===== config.mk =====
export PLATFORM = ihp-sg13g2
export DESIGN_NAME = memory_access_unit
export DESIGN_NICKNAME = d
export VERILOG_FILES = /design/src/rtl/memory_access_unit_pkg.sv /design/src/rtl/load_align_ext.sv /design/src/rtl/memory_access_unit.sv
export SDC_FILE = /design/constraint.sdc
export NUM_CORES = 1
export LEC_CHECK = 0
export BUFFER_PORTS_ARGS = -buffer_cell sg13g2_buf_4
export CORE_MARGIN = 20
export CORE_UTILIZATION = 58
export DETAILED_ROUTE_END_ITERATION = 8
export HOLD_SLACK_MARGIN = 0.12
export PLACE_DENSITY_LB_ADDON = 0.1
export SYNTH_ARGS = -nofsm -noshare
export SYNTH_HDL_FRONTEND = slang
export SYNTH_HIERARCHICAL = 1
export SYNTH_SLANG_ARGS = --single-unit

===== constraint.sdc =====
create_clock -name clk_i -period 2.8 [get_ports clk_i]
set_input_delay 0.42 -clock clk_i [delete_from_list [all_inputs] [get_ports clk_i]]
set_output_delay 0.42 -clock clk_i [all_outputs]
set_load 0.1 [all_outputs]

===== src/rtl/memory_access_unit_pkg.sv =====
// rtl/memory_access_unit_pkg.sv - shared types, size/sign codes and trap causes for memory_access_unit
package memory_access_unit_pkg;

    typedef enum logic [1:0] {
        IDLE = 2'd0,
        REQ  = 2'd1,
        WAIT = 2'd2,
        DONE = 2'd3
    } state_t;

    // func3[1:0] selects the access size, func3[2] selects zero-extension
    localparam logic [1:0] SZ_B = 2'd0;
    localparam logic [1:0] SZ_H = 2'd1;
    localparam logic [1:0] SZ_W = 2'd2;
    localparam logic [1:0] SZ_D = 2'd3;
    localparam int F3_UNSIGNED_BIT = 2;

    localparam logic [3:0] CAUSE_LD_MISALIGN = 4'd4;
    localparam logic [3:0] CAUSE_ST_MISALIGN = 4'd6;

    // Address bits that must be zero for a naturally aligned access (sz-1)
    function automatic logic [2:0] size_low_mask(input logic [1:0] sz);
        case (sz)
            SZ_B:    return 3'b000;
            SZ_H:    return 3'b001;
            SZ_W:    return 3'b011;
            default: return 3'b111;
        endcase
    endfunction

    // One bit per byte touched by the access, before lane shifting
    function automatic logic [7:0] size_byte_mask(input logic [1:0] sz);
        case (sz)
            SZ_B:    return 8'h01;
            SZ_H:    return 8'h03;
            SZ_W:    return 8'h0F;
            default: return 8'hFF;
        endcase
    endfunction

endpackage


===== src/rtl/load_align_ext.sv =====
// rtl/load_align_ext.sv - combinational load lane shift, truncate and sign/zero extend
// rdata_i: 64-bit aligned cache word; off_i: byte offset; func3_i: size/sign; data_o: writeback value
module load_align_ext
    import memory_access_unit_pkg::*;
#(
    parameter int DATA_WIDTH = 64
) (
    input  logic [DATA_WIDTH-1:0] rdata_i,
    input  logic [2:0]            off_i,
    input  logic [2:0]            func3_i,
    output logic [DATA_WIDTH-1:0] data_o
);

    logic [DATA_WIDTH-1:0] shifted;
    logic                  sign_ext;

    always_comb begin
        shifted  = rdata_i >> {off_i, 3'b000};
        sign_ext = ~func3_i[F3_UNSIGNED_BIT];
        data_o   = shifted;
        case (func3_i[1:0])
            SZ_B: data_o = {{(DATA_WIDTH-8){sign_ext & shifted[7]}},  shifted[7:0]};
            SZ_H: data_o = {{(DATA_WIDTH-16){sign_ext & shifted[15]}}, shifted[15:0]};
            SZ_W: data_o = {{(DATA_WIDTH-32){sign_ext & shifted[31]}}, shifted[31:0]};
            SZ_D: data_o = shifted;
        endcase
    end

endmodule


===== src/rtl/memory_access_unit.sv =====
// rtl/memory_access_unit.sv - memory-stage load/store engine with cache handshake (option: MISALIGN_TRAP_EN)
// Pipeline in: valid_i, mem_access_i, mem_we_i, alu_result_i, write_data_i, func3_i, flush_i; out: stall_mem_o
// Cache: dc_req_o, dc_we_o, dc_addr_o, dc_wdata_o, dc_wstrb_o, dc_ready_i, dc_rvalid_i, dc_rdata_i
// Writeback: read_data_o, read_valid_o; trap: misaligned_o, cause_o
module memory_access_unit
    import memory_access_unit_pkg::*;
#(
    parameter int ADDR_WIDTH = 64,
    parameter int DATA_WIDTH = 64
) (
    input  logic                    clk_i,
    input  logic                    rst_i,
    input  logic                    valid_i,
    input  logic                    mem_access_i,
    input  logic                    mem_we_i,
    input  logic [ADDR_WIDTH-1:0]   alu_result_i,
    input  logic [DATA_WIDTH-1:0]   write_data_i,
    input  logic [2:0]              func3_i,
    input  logic                    flush_i,
    output logic                    dc_req_o,
    output logic                    dc_we_o,
    output logic [ADDR_WIDTH-1:0]   dc_addr_o,
    output logic [DATA_WIDTH-1:0]   dc_wdata_o,
    output logic [DATA_WIDTH/8-1:0] dc_wstrb_o,
    input  logic                    dc_ready_i,
    input  logic                    dc_rvalid_i,
    input  logic [DATA_WIDTH-1:0]   dc_rdata_i,
    output logic                    stall_mem_o,
    output logic [DATA_WIDTH-1:0]   read_data_o,
    output logic                    read_valid_o,
    output logic                    misaligned_o,
    output logic [3:0]              cause_o
);

    localparam int STRB_W = DATA_WIDTH / 8;

    state_t                  state_q, state_d;
    logic [ADDR_WIDTH-4:0]   req_addr_q;
    logic [DATA_WIDTH-1:0]   req_wdata_q;
    logic [STRB_W-1:0]       req_wstrb_q;
    logic                    req_we_q;
    logic [2:0]              req_func3_q;
    logic [2:0]              req_off_q;
    logic                    kill_q;
    logic                    trap_q;
    logic [DATA_WIDTH-1:0]   read_data_q;

    logic                    new_access;
    logic                    take_trap;
    logic [2:0]              low_mask;
    logic [2:0]              new_off;
    logic [STRB_W-1:0]       byte_mask_w;
    logic [STRB_W-1:0]       new_strb;
    logic [DATA_WIDTH-1:0]   data_mask;
    logic [DATA_WIDTH-1:0]   new_wdata;
    logic [DATA_WIDTH-1:0]   ext_data;

    assign new_access  = valid_i & mem_access_i & ~flush_i;
    assign low_mask    = size_low_mask(func3_i[1:0]);
    assign byte_mask_w = STRB_W'(size_byte_mask(func3_i[1:0]));

`ifdef MISALIGN_TRAP_EN
    assign take_trap = |(alu_result_i[2:0] & low_mask);
    assign new_off   = alu_result_i[2:0];
`else
    // Misaligned addresses are silently rounded down to the natural boundary
    assign take_trap = 1'b0;
    assign new_off   = alu_result_i[2:0] & ~low_mask;
`endif

    // Store data is masked to the access size before lane shifting so stale upper bits never reach the cache
    always_comb begin
        data_mask = '0;
        for (int i = 0; i < STRB_W; i++) begin
            data_mask[8*i +: 8] = {8{byte_mask_w[i]}};
        end
        new_strb  = byte_mask_w << new_off;
        new_wdata = (write_data_i & data_mask) << {new_off, 3'b000};
    end

    load_align_ext #(
        .DATA_WIDTH (DATA_WIDTH)
    ) u_load_align_ext (
        .rdata_i (dc_rdata_i),
        .off_i   (req_off_q),
        .func3_i (req_func3_q),
        .data_o  (ext_data)
    );

    always_comb begin
        state_d = state_q;
        case (state_q)
            IDLE: if (new_access) state_d = take_trap ? DONE : REQ;
            REQ: begin
                if (dc_ready_i) begin
                    state_d = (req_we_q || dc_rvalid_i) ? DONE : WAIT;
                end else if (flush_i) begin
                    state_d = IDLE;
                end
            end
            WAIT: if (dc_rvalid_i) state_d = DONE;
            DONE: state_d = IDLE;
        endcase
    end

    always_ff @(posedge clk_i) begin
        if (rst_i) begin
            state_q     <= IDLE;
            req_addr_q  <= '0;
            req_wdata_q <= '0;
            req_wstrb_q <= '0;
            req_we_q    <= 1'b0;
            req_func3_q <= 3'd0;
            req_off_q   <= 3'd0;
            kill_q      <= 1'b0;
            trap_q      <= 1'b0;
            read_data_q <= '0;
        end else begin
            state_q <= state_d;
            case (state_q)
                IDLE: begin
                    if (new_access) begin
                        req_addr_q  <= alu_result_i[ADDR_WIDTH-1:3];
                        req_wdata_q <= new_wdata;
                        req_wstrb_q <= new_strb;
                        req_we_q    <= mem_we_i;
                        req_func3_q <= func3_i;
                        req_off_q   <= new_off;
                        kill_q      <= 1'b0;
                        trap_q      <= take_trap;
                    end
                end
                REQ: begin
                    // A flush coinciding with acceptance cannot recall the request; it only kills the result
                    if (dc_ready_i) begin
                        kill_q <= flush_i;
                        if (!req_we_q && dc_rvalid_i && !flush_i) read_data_q <= ext_data;
                    end
                end
                WAIT: begin
                    if (flush_i) kill_q <= 1'b1;
                    if (dc_rvalid_i && !kill_q && !flush_i) read_data_q <= ext_data;
                end
                default: ;
            endcase
        end
    end

    assign stall_mem_o  = ~rst_i & (((state_q == IDLE) & new_access) | (state_q == REQ) | (state_q == WAIT));
    assign dc_req_o     = ~rst_i & (state_q == REQ);
    assign read_valid_o = ~rst_i & (state_q == DONE) & ~req_we_q & ~kill_q & ~trap_q;
    assign dc_we_o      = req_we_q;
    assign dc_addr_o    = {req_addr_q, 3'b000};
    assign dc_wdata_o   = req_wdata_q;
    assign dc_wstrb_o   = req_wstrb_q;
    assign read_data_o  = read_data_q;

`ifdef MISALIGN_TRAP_EN
    assign misaligned_o = ~rst_i & (state_q == DONE) & trap_q;
    assign cause_o      = misaligned_o ? (req_we_q ? CAUSE_ST_MISALIGN : CAUSE_LD_MISALIGN) : 4'd0;
`else
    assign misaligned_o = 1'b0;
    assign cause_o      = 4'd0;
`endif

endmodule


==> results of run 1 <==
cells in the final DEF, fill, tap and decap left out, drive strengths merged:
master	n
inv	37
mux2	138
a221oi	8
mux4	16
a21o	38
nand3b	11
dfrbpq	207
and2	20
nor2	50
nand2b	8
tiehi	207
nor3	10
nor4	3
a22oi	66
or3	1
a21oi	123
buf	596
nor2b	136
and3	1
nand3	19
or2	14
o21ai	82
nand2	186
nand4	33
tielo	8
cell families (layout without fill, tap and decap cells):
family | Yosys count | in the layout | synth area share (%)
and+or+nand+nor | 492 | 492 | 18.8
AOI/OAI and AO/OA | 317 | 317 | 14.2
DFF | 207 | 207 | 45.4
buffers and inverters | 179 | 633 | 7.55
muxes | 154 | 154 | 13.9
other | 2 | 215 | 0.0650
worst register-to-register path: stages, from the launching register on:
cell,delay [ns]
dfrbpq_1,0.22
inv_1,0.17
buf_1,0.20
buf_1,0.21
buf_1,0.21
buf_1,0.29
mux2_1,0.23
a22oi_1,0.13
o21ai_1,0.08
nor2b_1,0.08
mux2_1,0.11
registers in the layout (all words and copies together), names as in the netlist:
register / flops
dc_wdata_o: 64
req_func3_q: 3
dc_we_o: 1
kill_q: 1
dc_wstrb_o: 8
req_addr_q: 61
state_q: 2
req_off_q: 3
read_data_o: 64
per-layer routing:
| layer | track usage [%] | wire length [um] |
|---|---|---|
| Metal2 | 37.1 | 32600 |
| Metal3 | 21.1 | 26000 |
| Metal4 | 0.898 | 3870 |
| Metal5 | 0 | 54 |
power groups by stage:
stage               Combinational [mW]  Clock, mW  Sequential (mW)
global route                      1.36       2.56             4.20
detailed placement                1.27          0             4.23
floorplan                        0.533          0             4.56
finish                            1.29       2.45             4.20
CTS                               1.28       2.45             4.20
global placement                  1.26          0             4.23
cell type report:
cell class / instances / area (um^2) / share of cell area [%]
flip-flops and latches: 207 / 10100 / 32.9
clock buffers: 33 / 1390 / 4.51
tie cells: 215 / 1560 / 5.07
clock inverters: 1 / 5.44 / 0.0177
inverters: 36 / 198 / 0.642
repair buffers: 563 / 7010 / 22.8
multi-input cells: 963 / 10500 / 34.1
final timing paths:
| kind | start | end | depth (start not counted) |
|---|---|---|---|
| max | req_off_q[1] | read_data_o[17] | 10 |
| min | alu_result_i[26] | req_addr_q[23] | 3 |
| max reg2reg | req_off_q[1] | read_data_o[17] | 10 |
| min reg2reg | dc_wdata_o[17] | dc_wdata_o[17] | 2 |
==> impl_metrics.csv, run 1 <==
group,metric,value,unit
timing,max_slew.worst_pin.slew,0.587,ns
cts,clk_latency,0.30,ns
cts,clk_pin_slew_worst_paths,0.03,ns
routing,drt_iter0_drc,1036,
synth,synth_warnings,4,
cts,cts_sinks,207,
timing,setup_violations,0,
synth,synth_cell_type_count,34,
floorplanning,die_area,55800,um^2
power,combPwrFrac,16.3,%
global_routing,grt_antenna_before_repair,0,
place,place_area,29400,um^2
cells_and_area,stdcell_area,30800,um^2
worst_setup_path,cp_max_fo,8,
place,place_inst,1984,
global_routing,overflow,0,
place,portBuffers,403,
cts,cts_setup_buffers,0,
synth,yosys.area.top_type,"dfrbpq_1",
synth,netlist_top_cells_count,"dfrbpq_1 (207), nand2_1 (186), mux2_1 (137)",
worst_setup_path,path_buf_inv,5,
routing,wl_per_cell,31.0,um
place,place_congestion,0.632,
timing,hold_slack,0.284,ns
timing,rsz0062_at_grt,"false",
flow_run,drv_cap,0,
min_path,hold_class,"input pin to register",
worst_setup_path,crit_arrival,2.24,ns
global_routing,grt_usage,14.3,%
synth,ys_ff_latch,207,
floorplanning,nWellTaps,0,
cts,root_buffer,"buf_8",
place,dpl.hpwl,51600,um
timing,tns,0,ns
timing,skew,0.0109,ns
timing,finalMaxSlewViolations,0,
worst_setup_path,path_class,"register to register",
cts,cts_made_buffers,31,
timing,finalCriticalPeriod,2.06,ns
power,p_clk_share,30.9,%
place,dp_worst_setup_slack,0.764,ns
global_routing,grt_max_degree,9,
synth,synth_ff_type,"dfrbpq_1",
floorplanning,die_x,236,um
synth,synth_top_area_share,45.4,%
cells_and_area,layout.cells.non_filler,2018,
worst_setup_path,crit_path_start_kind,"register",
cts,cts_max_level,2,
routing,drtAntennaViolNets,0,
worst_setup_path,cp_common_cell,"buf_1",
outcome,status,"completed",
power,total_power,7.94,mW
power,peakVddDrop,0.00470,V
timing,timing_hold_violations_final,0,
synth,synth_area,22300,um^2
cells_and_area,area.growth.synth_to_final,37.9,%
routing,drt-pass1-iter-count,5,
worst_setup_path,slowest_stage,"buf_1",
power,p_int,6.21,mW
cells_and_area,antenna_cells,0,
global_routing,grt_pass1_vias,12000,
cts,cts_resized,0,
floorplanning,design.core.area,37800,um^2
floorplanning,dieHeight,236,um
worst_setup_path,rrSetupSlack,0.74,ns
floorplanning,initial_core_util,59.2,%
routing,viasPerCell,6.02,
floorplanning,num_rows,51,
timing,finalCritPeriodShare,73.5,%
synth,synth-seq-area-share,45.4,%
timing,worst_slack,0.743,ns
synth,yosysMostFrequentCell,"dfrbpq_1",
routing,wirelength,62500,um
synth,syn_inst,1351,
global_routing,grt_pass1_wl,90700,um
cts,clockBufferDepth,3,
synth,ys_top_cells_by_area,"dfrbpq_1 (45%), mux2_1 (11%), nand2_1 (6.0%), nor2b_1 (5.5%), a21oi_1 (5.0%)",
worst_setup_path,cpPeakStageDelay,0.29,ns
synth,avgSynthCellArea,16.5,um^2
cells_and_area,drive_gt1_share,22.2,%
power,power_switching_share,21.8,%
worst_setup_path,critPathTopFamily,"buffers and inverters",
timing,drv_fanout,0,
routing,drc_errors,0,
worst_setup_path,path_cells,"inv_1, buf_1, buf_1, buf_1, buf_1, mux2_1, a22oi_1, o21ai_1, nor2b_1, mux2_1",
worst_setup_path,endpoint_kind,"register",
cells_and_area,post-route-util,81.6,%
power,p_switching,1.73,mW
cells_and_area,fillCellCount,1474,
worst_setup_path,crit_required,2.98,ns
floorplanning,pin_count,412,
timing,clock.fmax,486,MHz
timing,max_slew_margin,76.6,%
cells_and_area,nNetsFinal,2220,
cts,cts_tree,"done",
cts,ctsHoldBuffers,0,
power,power_frac_seq,52.8,%
power,p_leak,695,nW
power,p_per_area,258,nW/um^2
routing,via_count,12200,
Note: power is estimated with default switching activity, not from simulation.
==> run 2: changes to the inputs <==
--- a/config.mk
+++ b/config.mk
@@ -7,7 +7,7 @@
 export LEC_CHECK = 0
 export BUFFER_PORTS_ARGS = -buffer_cell sg13g2_buf_4
 export CORE_MARGIN = 20
-export CORE_UTILIZATION = 58
+export CORE_UTILIZATION = 54
 export DETAILED_ROUTE_END_ITERATION = 8
 export HOLD_SLACK_MARGIN = 0.12
 export PLACE_DENSITY_LB_ADDON = 0.1
==> constraint.sdc (replaced) <==
create_clock -name clk_i -period 2.1 [get_ports clk_i]
set_input_delay 0.315 -clock clk_i [delete_from_list [all_inputs] [get_ports clk_i]]
set_output_delay 0.315 -clock clk_i [all_outputs]
set_load 0.1 [all_outputs]
==> run 2 against run 1 <==
Against the previous run: power rose by 33%; cell count rose by 0.25%; sequential cell count did not move; critical endpoint is now read_data_o[33].
==> impl_metrics.csv, run 2 (synthesized netlist as in run 1, its figures left out) <==
group,metric,value,unit
routing,drt_iter0_drc,941,
floorplanning,design.core.area,40700,um^2
cells_and_area,multi_input_area,10500,um^2
timing,hold_slack,0.182,ns
routing,via_count,11900,
timing,max_slew.worst_pin.slew,0.511,ns
cells_and_area,final_cell_mix,"buf_4 (404), dfrbpq_1 (207), tiehi (207)",
worst_setup_path,cp_common_cell,"mux2_1",
cells_and_area,regArea,10100,um^2
timing,finalCritPeriodShare,92.9,%
cts,cts_max_level,2,
timing,rsz0062_at_grt,"false",
timing,tns,0,ns
worst_setup_path,cp_max_fo,8,
worst_setup_path,crit_required,2.29,ns
global_routing,overflow,0,
worst_setup_path,cp.depth,10,
global_routing,grt_usage,13.3,%
cells_and_area,drive_gt1_share,23.1,%
cells_and_area,post-route-util,76.1,%
worst_setup_path,crit_arrival,2.14,ns
floorplanning,initial_core_util,54.9,%
worst_setup_path,path_class,"register to register",
cells_and_area,area.growth.synth_to_final,38.6,%
cts,clockBufferDepth,3,
timing,finalMaxSlewViolations,0,
worst_setup_path,slowest_stage,"dfrbpq_1",
cts,cts_sinks,207,
power,p_leak,853,nW
floorplanning,dieHeight,243,um
cells_and_area,stdcell_area,31000,um^2
place,portBuffers,403,
timing,drv_fanout,0,
cells_and_area,antenna_cells,0,
timing,clock.fmax,513,MHz
power,peakVddDrop,0.00561,V
global_routing,grt_pass1_wl,89400,um
place,place_congestion,0.615,
cts,cts_tree,"done",
cts,root_buffer,"buf_8",
global_routing,grt_antenna_before_repair,0,
worst_setup_path,critPathTopFamily,"buffers and inverters",
global_routing,grt_pass1_vias,11900,
worst_setup_path,endpoint_kind,"register",
routing,wl_per_cell,30.4,um
min_path,hold_class,"input pin to register",
floorplanning,pin_count,412,
cells_and_area,fillCellCount,1790,
timing,max_slew_margin,79.6,%
timing,finalCriticalPeriod,1.95,ns
routing,wirelength,61400,um
min_path,holdPathStages,3,
routing,viasPerCell,5.88,
routing,drtAntennaViolNets,0,
floorplanning,die_x,243,um
timing,setup_violations,0,
worst_setup_path,path_buf_inv,4,
floorplanning,num_rows,53,
floorplanning,die_area,59200,um^2
cells_and_area,nNetsFinal,2225,
floorplanning,nWellTaps,0,
flow_run,drv_cap,0,
outcome,status,"completed",
cts,clk_pin_slew_worst_paths,0.03,ns
routing,drt-pass1-iter-count,5,
cts,cts_made_buffers,31,
place,place_area,29500,um^2
worst_setup_path,crit_path_start_kind,"register",
worst_setup_path,path_cells,"buf_1, buf_2, buf_1, buf_2, mux2_1, mux2_1, nand2_1, nand4_1, nor2b_1, mux2_1",
place,dpl.hpwl,51300,um
routing,drc_errors,0,
timing,timing_hold_violations_final,0,
cells_and_area,final_common_cell,"buf_4",
power,p_per_area,342,nW/um^2
worst_setup_path,reg2regPathDepth,10,
global_routing,grt_max_degree,9,
worst_setup_path,cpPeakStageDelay,0.27,ns
timing,skew,0.00689,ns
cts,clk_latency,0.30,ns
-- run 2: cell type report --
class / instances / area share, %
multi-input combinational: 963 / 33.9
sequential: 207 / 32.8
timing repair buffer: 568 / 23.1
tie: 215 / 5.04
clock buffer: 33 / 4.48
inverter: 36 / 0.639
clock inverter: 1 / 0.0176
-- run 2: layer usage --
layer | wire, um | global-route usage, % | vias up
Metal1 | - | - | 5965
Metal2 | 32300 | 34.5 | 5472
Metal3 | 25800 | 19.9 | 443
Metal5 | 255 | 0.142 | -
Metal4 | 3070 | 0.350 | 12
-- run 2: metrics by stage --
stage          setup slack (ns)  instances  power [mW]
2_1_floorplan             0.383       1564        6.80
3_3_place_gp              0.196       1988        7.32
3_5_place_dp              0.124       1988        7.35
4_1_cts                   0.107       2022        10.6
5_1_grt                  0.0359       2023        10.8
6_report                  0.149       2023        10.6
-- run 2: worst paths after layout --
| kind | from | endpoint | slack [ns] |
|---|---|---|---|
| worst min-delay path | alu_result_i[62] | req_addr_q[59] | 0.18 |
| worst min register to register | dc_wdata_o[17] | dc_wdata_o[17] | 0.29 |
| worst max-delay path | req_off_q[0] | read_data_o[33] | 0.15 |
| worst max register to register | req_off_q[0] | read_data_o[33] | 0.15 |
-- run 2: power breakdown --
part / total [mW] / internal [mW] / switching (mW)
combinational: 1.73 / 0.666 / 1.07
sequential: 5.59 / 5.53 / 0.0607
clock: 3.26 / 2.10 / 1.16
-- run 2: worst min-delay path, stage by stage --
cell and delay (ns):
buf_4 0.06, nand2_1 0.03, a21oi_1 0.05
-- run 2: timing repair --
item / in CTS / in global routing
resized for setup: 0 / 1
endpoints found under the setup margin: 0 / 8
hold buffers: 0 / 0
setup buffers: 0 / 1
